--- config.mk ---
export PLATFORM = ihp-sg13g2
export DESIGN_NAME = branch_predict_next_pc
export DESIGN_NICKNAME = d
export VERILOG_FILES = /design/src/rtl/bpred_pkg.sv /design/src/rtl/bpred_table.sv /design/src/rtl/branch_predict_next_pc.sv
export SDC_FILE = /design/constraint.sdc
export NUM_CORES = 1
export LEC_CHECK = 0
export ABC_AREA = 1
export BUFFER_PORTS_ARGS = -buffer_cell sg13g2_buf_2
export CORE_MARGIN = 20
export CORE_UTILIZATION = 29
export DETAILED_ROUTE_END_ITERATION = 12
export PLACE_DENSITY = 0.86
export SYNTH_ARGS = -nofsm -noshare
export SYNTH_HDL_FRONTEND = slang
export SYNTH_SLANG_ARGS = --single-unit
--- constraint.sdc ---
create_clock -name vclk -period 1.08
set_clock_uncertainty 0.2 [all_clocks]
set_input_delay 0.108 -clock vclk [all_inputs]
set_output_delay 0.108 -clock vclk [all_outputs]
set_load 0.02 [all_outputs]
--- src/rtl/bpred_pkg.sv ---
// Shared predictor types and constants for branch_predict_next_pc.
// Counter encodings, reset/allocation values and the fetch step size.
package bpred_pkg;

    typedef enum logic [1:0] {
        CNT_SNT = 2'b00,
        CNT_WNT = 2'b01,
        CNT_WT  = 2'b10,
        CNT_ST  = 2'b11
    } cnt_t;

    localparam cnt_t CNT_RESET = CNT_WNT;
    localparam cnt_t CNT_ALLOC = CNT_WT;
    localparam int unsigned INST_SIZE = 4;

    typedef struct packed {
        logic valid;
        cnt_t cnt;
    } bpred_entry_t;

    function automatic cnt_t cnt_inc(input cnt_t c);
        cnt_t r;
        unique case (c)
            CNT_SNT: r = CNT_WNT;
            CNT_WNT: r = CNT_WT;
            default: r = CNT_ST;
        endcase
        return r;
    endfunction

    function automatic cnt_t cnt_dec(input cnt_t c);
        cnt_t r;
        unique case (c)
            CNT_ST:  r = CNT_WT;
            CNT_WT:  r = CNT_WNT;
            default: r = CNT_SNT;
        endcase
        return r;
    endfunction

endpackage

--- src/rtl/bpred_table.sv ---
// Direct-mapped branch history table: one combinational read port for
// lookup, one training write port; reads see pre-update contents.
module bpred_table
    import bpred_pkg::*;
#(
    parameter int unsigned ENTRIES = 16,
    parameter int unsigned XLEN    = 32
) (
    input  logic            clock,
    input  logic            reset,
    input  logic [XLEN-1:0] rd_addr_i,
    output logic            rd_taken_o,
    output logic [XLEN-1:0] rd_target_o,
    input  logic            wr_valid_i,
    input  logic [XLEN-1:0] wr_pc_i,
    input  logic            wr_taken_i,
    input  logic [XLEN-1:0] wr_target_i
);

    localparam int unsigned IW = $clog2(ENTRIES);
    localparam int unsigned TW = XLEN - IW - 2;

    bpred_entry_t    ent_q [ENTRIES];
    logic [TW-1:0]   tag_q [ENTRIES];
    logic [XLEN-1:0] tgt_q [ENTRIES];

    logic [IW-1:0] rd_idx;
    logic [TW-1:0] rd_tag;
    logic [IW-1:0] wr_idx;
    logic [TW-1:0] wr_tag;
    logic          wr_hit;
    logic          we;
    bpred_entry_t    ent_d;
    logic [TW-1:0]   tag_d;
    logic [XLEN-1:0] tgt_d;
    logic            unused_lo;

    assign rd_idx = rd_addr_i[IW+1:2];
    assign rd_tag = rd_addr_i[XLEN-1:IW+2];
    assign wr_idx = wr_pc_i[IW+1:2];
    assign wr_tag = wr_pc_i[XLEN-1:IW+2];
    assign unused_lo = ^{rd_addr_i[1:0], wr_pc_i[1:0]};

    assign rd_taken_o  = ent_q[rd_idx].valid
                      && (tag_q[rd_idx] == rd_tag)
                      && ent_q[rd_idx].cnt[1];
    assign rd_target_o = tgt_q[rd_idx];

    assign wr_hit = ent_q[wr_idx].valid && (tag_q[wr_idx] == wr_tag);

    always_comb begin
        we    = 1'b0;
        ent_d = ent_q[wr_idx];
        tag_d = tag_q[wr_idx];
        tgt_d = tgt_q[wr_idx];
        if (wr_valid_i) begin
            if (wr_hit) begin
                we = 1'b1;
                if (wr_taken_i) begin
                    ent_d.cnt = cnt_inc(ent_q[wr_idx].cnt);
                    tgt_d     = wr_target_i;
                end else begin
                    ent_d.cnt = cnt_dec(ent_q[wr_idx].cnt);
                end
            end else if (wr_taken_i) begin
                // Miss on a taken branch replaces whatever held the slot.
                we    = 1'b1;
                ent_d = '{valid: 1'b1, cnt: CNT_ALLOC};
                tag_d = wr_tag;
                tgt_d = wr_target_i;
            end
        end
    end

    always_ff @(posedge clock or negedge reset) begin
        if (!reset) begin
            for (int i = 0; i < int'(ENTRIES); i++) begin
                ent_q[i] <= '{valid: 1'b0, cnt: CNT_RESET};
                tag_q[i] <= '0;
                tgt_q[i] <= '0;
            end
        end else if (we) begin
            ent_q[wr_idx] <= ent_d;
            tag_q[wr_idx] <= tag_d;
            tgt_q[wr_idx] <= tgt_d;
        end
    end

endmodule

--- src/rtl/branch_predict_next_pc.sv ---
// Next-fetch-PC selection with optional bimodal predictor.
// Predictor present only when BPRED_EN is defined.
module branch_predict_next_pc
    import bpred_pkg::*;
#(
    parameter int unsigned BHT_ENTRIES = 16,
    parameter int unsigned XLEN        = 32
) (
    input  logic            clock,
    input  logic            reset,
    input  logic [XLEN-1:0] inst_address,
    input  logic            stall,
    input  logic            redirect_valid,
    input  logic [XLEN-1:0] redirect_pc,
    input  logic            upd_valid,
    input  logic [XLEN-1:0] upd_pc,
    input  logic            upd_taken,
    input  logic [XLEN-1:0] upd_target,
    output logic [XLEN-1:0] next_pc,
    output logic            pred_taken,
    output logic [XLEN-1:0] pred_target
);

    logic            lk_taken;
    logic [XLEN-1:0] lk_target;
    logic [XLEN-1:0] seq_pc;

    assign seq_pc = inst_address + XLEN'(INST_SIZE);

`ifdef BPRED_EN
    logic            pred_taken_q, pred_taken_d;
    logic [XLEN-1:0] pred_target_q, pred_target_d;

    bpred_table #(
        .ENTRIES (BHT_ENTRIES),
        .XLEN    (XLEN)
    ) u_table (
        .clock       (clock),
        .reset       (reset),
        .rd_addr_i   (inst_address),
        .rd_taken_o  (lk_taken),
        .rd_target_o (lk_target),
        .wr_valid_i  (upd_valid),
        .wr_pc_i     (upd_pc),
        .wr_taken_i  (upd_taken),
        .wr_target_i (upd_target)
    );

    always_comb begin
        pred_taken_d  = pred_taken_q;
        pred_target_d = pred_target_q;
        if (redirect_valid) begin
            pred_taken_d  = 1'b0;
            pred_target_d = '0;
        end else if (!stall) begin
            pred_taken_d  = lk_taken;
            pred_target_d = lk_taken ? lk_target : '0;
        end
    end

    always_ff @(posedge clock or negedge reset) begin
        if (!reset) begin
            pred_taken_q  <= 1'b0;
            pred_target_q <= '0;
        end else begin
            pred_taken_q  <= pred_taken_d;
            pred_target_q <= pred_target_d;
        end
    end

    assign pred_taken  = pred_taken_q;
    assign pred_target = pred_target_q;
`else
    logic unused_upd;

    assign unused_upd  = ^{clock, upd_valid, upd_pc,
                           upd_taken, upd_target};
    assign lk_taken    = 1'b0;
    assign lk_target   = '0;
    assign pred_taken  = 1'b0;
    assign pred_target = '0;
`endif

    always_comb begin
        if (redirect_valid) begin
            next_pc = redirect_pc;
        end else if (stall) begin
            next_pc = inst_address;
        end else if (lk_taken) begin
            next_pc = lk_target;
        end else begin
            next_pc = seq_pc;
        end
    end

endmodule

# After elaboration in Yosys (flattened, before gate mapping)
# Cells that the tools add are included.
dict set report totals {
  reg_bits 0
  latch_bits 0
  ram_bits 0
  mem_bits_ro 0
  output_inout_bits 65
  word_cells 3
  memories 0
}
dict set report classes {
  addsub 1
  n_mul 0
  div_mod_pow 0
  order_cmp 0
  eq_ne 0
  n_shift 0
  n_mux 2
  bitwise 0
  reduce_logical 0
}
# op count
set ops {}
lappend ops {{32-bit two-way mux} 2}
lappend ops {{32-bit by 3-bit adder with 32-bit output (second input constant)} 1}

# Logic depth before layout (Yosys ltp)
# Gate-level depths: netlist (run 1).
dict set report depth {
  depth_word 3
  ltp_mapped 12
}

# Worst setup path after synthesis (run 1)
# No wires, ideal clock.
dict set report synth_path {
  path_kind {input-to-output}
  start {in stall}
  end {out next_pc[31]}
  arrival_time_ns 0.933
  setup_slack_ns -0.161
  stages 12
  cell_sequence {inv_4 nand2_2 nor2_2 nand3_1 buf_4 nor2_1 nand2_2 nor2_2 nand2_1 xnor2_1 nand2_1 nand2_1}
}
dict set report synth_between {
  elab_chain_cells 2
}
# item line_no
set synth_rtl {}
lappend synth_rtl {{start: declaration} branch_predict_next_pc.sv:12} ;# input logic stall,
lappend synth_rtl {{32-bit two-way mux} branch_predict_next_pc.sv:87} ;# end else if (stall) begin
lappend synth_rtl {{32-bit two-way mux} branch_predict_next_pc.sv:85} ;# if (redirect_valid) begin
lappend synth_rtl {{end: declaration} branch_predict_next_pc.sv:19} ;# output logic [XLEN-1:0] next_pc,
# No other way between the ends.

# Final worst setup path (run 1)
dict set report layout_path {
  start {in stall}
  end {out next_pc[14]}
}
# Same word-level chain as after synthesis.

==> summary.md, run 1 <==
| Metric | Value |
|---|---|
| Top Layer Used | `Metal4` |
| Cells after Synth | `227` |
| Fraction of layout cells with a size suffix above 1 | `0.390` |
| Mux share of post-synthesis cell area | `0.0197` |
| Crit path cell chain | `buf_16 -> inv_8 -> nand2_2 -> nor2_2 -> nand3_1 -> buf_4 -> nor2_2 -> nand3_1 -> nand2_1 -> nand2b_1 -> o21ai_1 -> buf_2` |
| Vias per inst | `4.47` |
| Vias | `1753` |
| Combinational family with the most area after synthesis | `simple AND/OR/NAND/NOR gates` |
| Slew Limit Fails | `0` |
| Post-synth cell types | `24` |
| Seq pwr | `0 uW` |
| Post-synth top cells | `54 x nand2_1, 39 x buf_1, 29 x o21ai_1` |
| Number of DRC markers in iteration 0 | `106` |
| Unrepaired setup endpoints after global routing | `true` |
| Reg power frac | `0` |
| Simple logic cell fraction of the synthesized area | `0.503` |
| Setup CP Type | `in2out` |
| Final nets | `528` |
| Most common cell in the synthesized netlist | `nand2_1` |
| Crit path launch type | `primary input` |
| Failing checks | `negative setup slack` |
| Total wire length | `8170 um` |
| Total grt overflow | `0` |
| Min-delay worst type | `in2out` |
| Initial antenna violation count | `0` |
| Post-synthesis xor/xnor area fraction | `0.0236` |
| Lkg Pwr | `175 nW` |
| P&R area growth vs syn | `101%` |
| Pwr dens | `142 nW/um^2` |
| Setup violators final | `29` |
| Setup_tns | `-5.49 ns` |
| Crit. End Element | `output pin` |
| Die height | `120 um` |
| Tmin final | `1.37 ns` |
| WL Metal3 | `2980 um` |
| Port Buffers | `98` |
| Combinational share of power | `1.000` |
| Yosys top cell area share | `0.212` |
| Synth warnings | `0` |
| Clock buf count | `0` |
| Max_cap viols | `0` |
| Crit-path max FO | `7` |
| Switching power | `272 uW` |
| Initial Utilization | `0.308` |
| Max incr delay on CP | `0.14 ns` |
| DIE WIDTH | `120 um` |
| FMAX | `731 MHz` |
| Placed inst area | `3240 sq um` |
| Worst setup path start | `stall` |
| Hold-fix buffer count after cts | `0` |
| Max-fanout violation count | `0` |
| FF+latch count | `0` |
| Critical Path Slowest Stage Cell | `nand3_1` |
| Tot GR Track Use | `0.0751` |
| Complex-gate fraction of the synthesized area | `0.198` |
| Cell area after synthesis | `1850 sq um` |
| Tap cell count | `0` |
| Worst Path Arrival | `1.06 ns` |
| First-pass GRT wire length | `12000 um` |
| Post-route ant nets | `0` |
| Int Pwr | `255 uW` |
| Comb power | `527 uW` |
| Seq/Total Area, Yosys | `0` |
| Hold Fails Final Rpt | `0` |
| IO Pins | `199` |
| Hpwl dp | `6910 um` |
| Worst slew pin tran | `0.187 ns` |
| Leading area contributor after synthesis | `nand2_1` |
| GP Congestion | `0.549` |
| Hold Crit Start | `redirect_pc[30]` |
| Cells after DPL | `381` |
| Number of global-route vias before repair | `1777` |
| Syn_area_per_cell | `8.13 sq um` |
| Wire length on Metal2 | `4800 um` |
| Non-Filler Instances | `392` |
| DRC Markers | `0` |
| Highest-power group | `combinational logic` |
| Slew margin rel. | `0.926` |
| Status | `complete, but fails checks` |
| Worst setup margin | `-0.288 ns` |
| Drt pass-1 iters | `4` |
| Design area | `3700 sq um` |
| Top post-synthesis cells by area | `nand2_1 21%, buf_1 15%, o21ai_1 14%, nor2_1 8.7%, inv_1 8.0%` |
| Worst EP required | `0.77 ns` |
| Worst vdd ir | `1.28 mV` |
| Fin crit share | `1.27` |
| Power Total | `527 uW` |
| Metal4 wire length | `387 um` |
| Switching share of power | `0.516` |
| Largest net degree at the start of global routing | `9` |
| Core area | `5990 sq um` |
| WL/cell | `20.8 um` |
| Register area | `0 sq um` |
| Antenna cells | `0` |
| # rows | `20` |
| Die area | `14300 sq um` |
-- per-stage QoR --
step | worst slack, ns | util | hold slack [ns]
after floorplan | -0.127 | - | 0.114
after global placement | -0.283 | 0.540 | 0.231
after detailed placement | -0.323 | 0.540 | 0.238
after CTS | -0.262 | 0.610 | 0.234
after global routing | -0.389 | 0.618 | 0.245
final | -0.288 | 0.618 | 0.236
-- logic make-up (layout without fill, tap and decap cells) --
| family | after synthesis | count (layout) |
|---|---|---|
| AOI/OAI and AO/OA | 39 | 39 |
| buffers and inverters | 69 | 202 |
| xor gates and xnor gates | 3 | 3 |
| muxes | 2 | 2 |
| and+or+nand+nor | 113 | 113 |
| other | 1 | 33 |
-- area by class of cell --
type                            count  area [sq um]
Multi-Input combinational cell    157          1480
Fill cell                         342          2280
Inverter                           28           174
Tie cell                           33           240
Timing Repair Buffer              174          1810
-- path summary, 6_finish.rpt --
| path | slack (ns) | end | cells after the start |
|---|---|---|---|
| min | 0.24 | next_pc[30] | 4 |
| max | -0.29 | next_pc[14] | 12 |
-- cells in the final DEF (no fill, tap or decap), types with 3 or more instances in the layout --
cell and count:
inv_1 24, nor2_2 11, nand3_1 13, nand2b_1 7, buf_2 91, tielo 33
buf_16 4, nand2_1 36, buf_8 13, a21o_1 3, buf_1 64, nand2_2 21
xnor2_1 3, a21oi_1 4, nor2_1 16, a21oi_2 3, o21ai_1 29
-- power groups by stage --
stage	registers [mW]	logic (mW)	clock network (mW)
2_1_floorplan	0	0.243	0
3_3_place_gp	0	0.432	0
3_5_place_dp	0	0.442	0
4_1_cts	0	0.507	0
5_1_grt	0	0.569	0
-- layer usage --
metal | track usage | vias up
Metal3 | 0.0982 | 52
Metal1 | - | 978
Metal5 | 0 | -
Metal4 | 0.00641 | 0
Metal2 | 0.212 | 723
-- critical path, delay by kind of cell --
kind                   cells  cell delay [ns]
AND/OR/NAND/NOR            7             0.54
buffers and inverters      4             0.31
AO/OA/AOI/OAI              1             0.10
-- repair_timing --
action | in CTS | in global routing
gates resized for setup | 39 | 9
gates cloned | 0 | 0
endpoints found under the hold margin | 0 | 0
pin swaps | 13 | 13
setup endpoints to repair | 28 | 30
setup buffers | 18 | 2
Power figures use the tool's default switching activity.
==> run 2, diff against run 1 <==
Settings changed: CORE_UTILIZATION 29 to 34, PLACE_DENSITY 0.86 to 0.95.
Clock period 1.08 ns to 1.6 ns, I/O delays scaled along.
==> run 2 against run 1 <==
Worst hold slack better by 0.11 ns. First-iteration DRC count down 31%. Routed wire length down 16%. Largest cell class is now multi-input gates. Final area down 25%. Highest routed layer unchanged. The flow now finishes without violations.
==> summary.md, run 2 (synthesis results as in run 1) <==
| Metric | Value |
|---|---|
| Number of global-route vias before repair | `1397` |
| Die area | `12900 sq um` |
| Highest-power group | `combinational logic` |
| IO Pins | `199` |
| Initial Utilization | `0.369` |
| Core area | `5000 sq um` |
| Worst vdd ir | `1.22 mV` |
| Max incr delay on CP | `0.15 ns` |
| Tap cell count | `0` |
| Initial antenna violation count | `0` |
| Worst EP required | `1.24 ns` |
| DIE WIDTH | `114 um` |
| Filler cells | `333` |
| Non-Filler Instances | `331` |
| Hold Fails Final Rpt | `0` |
| FF+latch count | `0` |
| Comb power | `269 uW` |
| Multi-input gate area | `1380 sq um` |
| P&R area growth vs syn | `51.2%` |
| First-pass GRT wire length | `9670 um` |
| Port Buffers | `98` |
| Status | `complete, no violations` |
| Crit path launch type | `primary input` |
| Total grt overflow | `0` |
| FMAX | `661 MHz` |
| Fraction of layout cells with a size suffix above 1 | `0.344` |
| Tot GR Track Use | `0.0684` |
| Hpwl dp | `6320 um` |
| Reg power frac | `0` |
| Fin crit share | `0.946` |
| Int Pwr | `108 uW` |
| Clock buf count | `0` |
| Crit-path max FO | `7` |
| Slew margin rel. | `0.926` |
| Vias | `1481` |
| Max_cap viols | `0` |
| Setup violators final | `0` |
| Register area | `0 sq um` |
| WL/cell | `20.6 um` |
| Cells after DPL | `328` |
| Largest net degree at the start of global routing | `9` |
| Crit path cell chain | `buf_2 -> nand2_1 -> nor2_1 -> nand3_1 -> buf_4 -> buf_1 -> nor4_2 -> a21oi_1 -> o21ai_1 -> buf_2` |
| Most common cell after layout, fill and taps aside | `buf_2` |
| Slew Limit Fails | `0` |
| Die height | `114 um` |
| Total wire length | `6840 um` |
| Combinational share of power | `1.000` |
| Worst slew pin tran | `0.184 ns` |
| Most frequent cells in the layout | `98 x buf_2, 54 x nand2_1, 33 x tielo` |
| Critical Path Slowest Stage Cell | `nor4_2` |
| Lkg Pwr | `148 nW` |
| Setup CP Type | `in2out` |
| Antenna cells | `0` |
| # rows | `18` |
| DRC Markers | `0` |
| Pwr dens | `96.5 nW/um^2` |
| Post-route ant nets | `0` |
| Switching share of power | `0.598` |
| Unrepaired setup endpoints after global routing | `true` |
| Number of DRC markers in iteration 0 | `73` |
| Switching power | `161 uW` |
| Setup_tns | `0 ns` |
| Cell mode on critical path | `buf_2` |
| Tmin final | `1.51 ns` |
| Drt pass-1 iters | `4` |
| Final nets | `467` |
| Vias per inst | `4.47` |
| Max-fanout violation count | `0` |
| Min-delay worst type | `in2out` |
| Seq pwr | `0 uW` |
| Wire length on Metal2 | `3960 um` |
| Metal4 wire length | `120 um` |
| Worst Path Arrival | `1.15 ns` |
| Crit. End Element | `output pin` |
| GP Congestion | `0.586` |
| WL Metal3 | `2750 um` |
run 2: changes by cell type in the layout (fill, tap and decap cells not counted), moves of 4 or more:
cell / before / now
buf_2: 91 / 98
buf_1: 64 / 13
nor2_2: 11 / 7
nand2_1: 36 / 54
nand2_2: 21 / 3
nor2_1: 16 / 20
buf_16: 4 / 0
buf_8: 13 / 0
run 2: worst max-delay path, delay by kind of cell:
family / cells / cell delay (ns)
buffers and inverters: 4 / 0.37
and+or+nand+nor: 4 / 0.39
AOI/OAI and AO/OA: 2 / 0.23
run 2: what timing repair did:
item,CTS,global route
resized for setup,0,3
endpoints found under the setup margin,0,11
hold buffers,0,0
setup buffers,0,3
run 2: worst paths after layout:
check,from,to,slack (ns),depth (start not counted)
hold / removal,redirect_pc[30],next_pc[30],0.34,4
setup / recovery,inst_address[4],next_pc[17],0.09,10
run 2: routing by layer:
metal	share of wire	track usage	up-vias
Metal5	0	0	-
Metal4	0.018	0	0
Metal3	0.40	0.100	24
Metal2	0.58	0.184	605
Metal1	-	-	852
run 2: per-stage QoR:
stage / hold slack (ns) / util / cell area [sq um] / total power [mW] / worst slack (ns)
after global routing: 0.357 / 0.558 / 2790 / 0.294 / -0.0202
after global placement: 0.339 / 0.550 / 2750 / 0.260 / 0.0821
after floorplan: 0.241 / - / 2080 / 0.160 / 0.255
final: 0.343 / 0.558 / 2790 / 0.269 / 0.0868
after CTS: 0.346 / 0.550 / 2750 / 0.266 / 0.0497
after detailed placement: 0.342 / 0.550 / 2750 / 0.265 / 0.0508
run 2: power groups by stage:
stage	Clock (mW)	Sequential (mW)	Combinational, mW
global route	0	0	0.294
CTS	0	0	0.266
detailed placement	0	0	0.265
global placement	0	0	0.260
floorplan	0	0	0.160
run 2: area by class of cell:
cell class                      instances  area share
Timing Repair Buffer                  113       0.363
Multi-Input combinational cell        157       0.495
Tie cell                               33      0.0858
Inverter                               28      0.0566
==> run 3, diff against run 2 <==
Settings changed: CELL_PAD_IN_SITES_DETAIL_PLACEMENT set to 0, CELL_PAD_IN_SITES_GLOBAL_PLACEMENT set to 1, CORE_UTILIZATION 34 to 19.
==> run 3 against run 2 <==
Fmax is 0.74% higher. Power grew 0.70%. Critical path depth increased by 2. Sequential cell count did not move. Utilization is 26 points lower. Worst hold slack worse by 0.0031 ns. Non-clock buffer count unchanged. Count of clock-buffer cells in the layout unchanged. Critical path type unchanged.
==> summary.md, run 3 (synthesis results as in run 1) <==
| Metric | Value |
|---|---|
| Status | `complete, no violations` |
| Hold Fails Final Rpt | `0` |
| Min-delay worst type | `in2out` |
| Worst slew pin tran | `0.204 ns` |
| Hpwl dp | `6650 um` |
| # rows | `25` |
| Die area | `19200 sq um` |
| Crit path launch type | `primary input` |
| DRC Markers | `0` |
| Post-Place Setup Slack | `0.0474 ns` |
| Most frequent cells in the layout | `100 x buf_2, 54 x nand2_1, 33 x tielo` |
| WL/cell | `21.6 um` |
| Worst Path Arrival | `1.14 ns` |
| IO Pins | `199` |
| Int Pwr | `109 uW` |
| Post-route ant nets | `0` |
| DIE WIDTH | `139 um` |
| Crit-path max FO | `7` |
| Port Buffers | `98` |
| Total grt overflow | `0` |
| FF+latch count | `0` |
| Lkg Pwr | `407 nW` |
| Worst setup margin | `0.0979 ns` |
| Slew margin rel. | `0.918` |
| Register area | `0 sq um` |
| Reg power frac | `0` |
| Initial antenna violation count | `0` |
| Crit. End Element | `output pin` |
| Drt pass-1 iters | `4` |
| Tmin final | `1.50 ns` |
| Setup_tns | `0 ns` |
| Slew Limit Fails | `0` |
| P&R area growth vs syn | `51.2%` |
| Tot GR Track Use | `0.0478` |
| Switching power | `162 uW` |
| Comb power | `271 uW` |
| Worst vdd ir | `0.652 mV` |
| Die height | `139 um` |
| Seq pwr | `0 uW` |
| Initial Utilization | `0.199` |
| Max-fanout violation count | `0` |
| First-pass GRT wire length | `10400 um` |
| Setup CP Type | `in2out` |
| Hold-fix buffer count after cts | `0` |
| Setup violators final | `0` |
| Vias | `1471` |
| Antenna cells | `0` |
| Highest-power group | `combinational logic` |
| FMAX | `666 MHz` |
| Total wire length | `7160 um` |
| Number of global-route vias before repair | `1533` |
| Tap cell count | `0` |
| Max_cap viols | `0` |
| Number of DRC markers in iteration 0 | `42` |
| Multi-input gate area | `1380 sq um` |
| Filler cells | `695` |
| Fin crit share | `0.939` |
| Clock buf count | `0` |
| Switching share of power | `0.598` |
| Combinational share of power | `0.999` |
| Worst EP required | `1.24 ns` |
| Most common cell after layout, fill and taps aside | `buf_2` |
| Final nets | `467` |
| GP Congestion | `0.559` |
| Largest net degree at the start of global routing | `9` |
| Vias per inst | `4.44` |
| Core area | `9250 sq um` |
| Fraction of layout cells with a size suffix above 1 | `0.347` |
| Pwr dens | `97.2 nW/um^2` |
-- run 3: changes by cell type in the layout (fill, tap and decap cells not counted) --
cell    delta
nor2_2     -1
buf_1      -2
nor2_1     +1
buf_2      +2
-- run 3: area by class of cell --
class / count / area share
multi-input combinational: 157 / 0.493
timing repair buffer: 113 / 0.364
tie: 33 / 0.0858
inverter: 28 / 0.0566
-- run 3: through the flow --
stage | total power [mW] | util | hold WS, ns | instances | instance area [sq um]
after floorplan | 0.160 | - | 0.241 | 259 | 2080
after global placement | 0.265 | 0.298 | 0.340 | 328 | 2760
after detailed placement | 0.268 | 0.298 | 0.344 | 328 | 2760
after CTS | 0.269 | 0.298 | 0.345 | 328 | 2760
after global routing | 0.298 | 0.302 | 0.359 | 331 | 2790
final | 0.271 | 0.302 | 0.340 | 331 | 2790
-- run 3: critical path, cell delays in order --
cell and delay (ns):
buf_2 0.07, inv_4 0.03, nand2_2 0.06, nor2_2 0.06, nand3_1 0.08, buf_4 0.11, nor2_2 0.07, nand3_1 0.13
nor2_1 0.11, nand2b_1 0.10, o21ai_1 0.06, buf_2 0.11
-- run 3: power by group through the flow --
stage | clock network (mW) | logic, mW | registers (mW)
2_1_floorplan | 0 | 0.160 | 0
3_3_place_gp | 0 | 0.265 | 0
3_5_place_dp | 0 | 0.268 | 0
4_1_cts | 0 | 0.269 | 0
5_1_grt | 0 | 0.298 | 0
-- run 3: timing repair --
action                     CTS  global route
gates resized for setup      0             1
hold endpoints to repair     0             0
setup buffers                0             3
setup endpoints to repair    0             8
-- run 3: worst paths after layout --
kind,end,cells after the start,startpoint
min,next_pc[30],4,redirect_pc[30]
max,next_pc[14],12,stall
-- run 3: layer usage --
metal,track usage,routed length (um),vias to the layer above
Metal1,-,-,852
Metal2,0.123,4150,613
Metal3,0.0739,3000,6
Metal4,0,10,0
Metal5,0,0,-
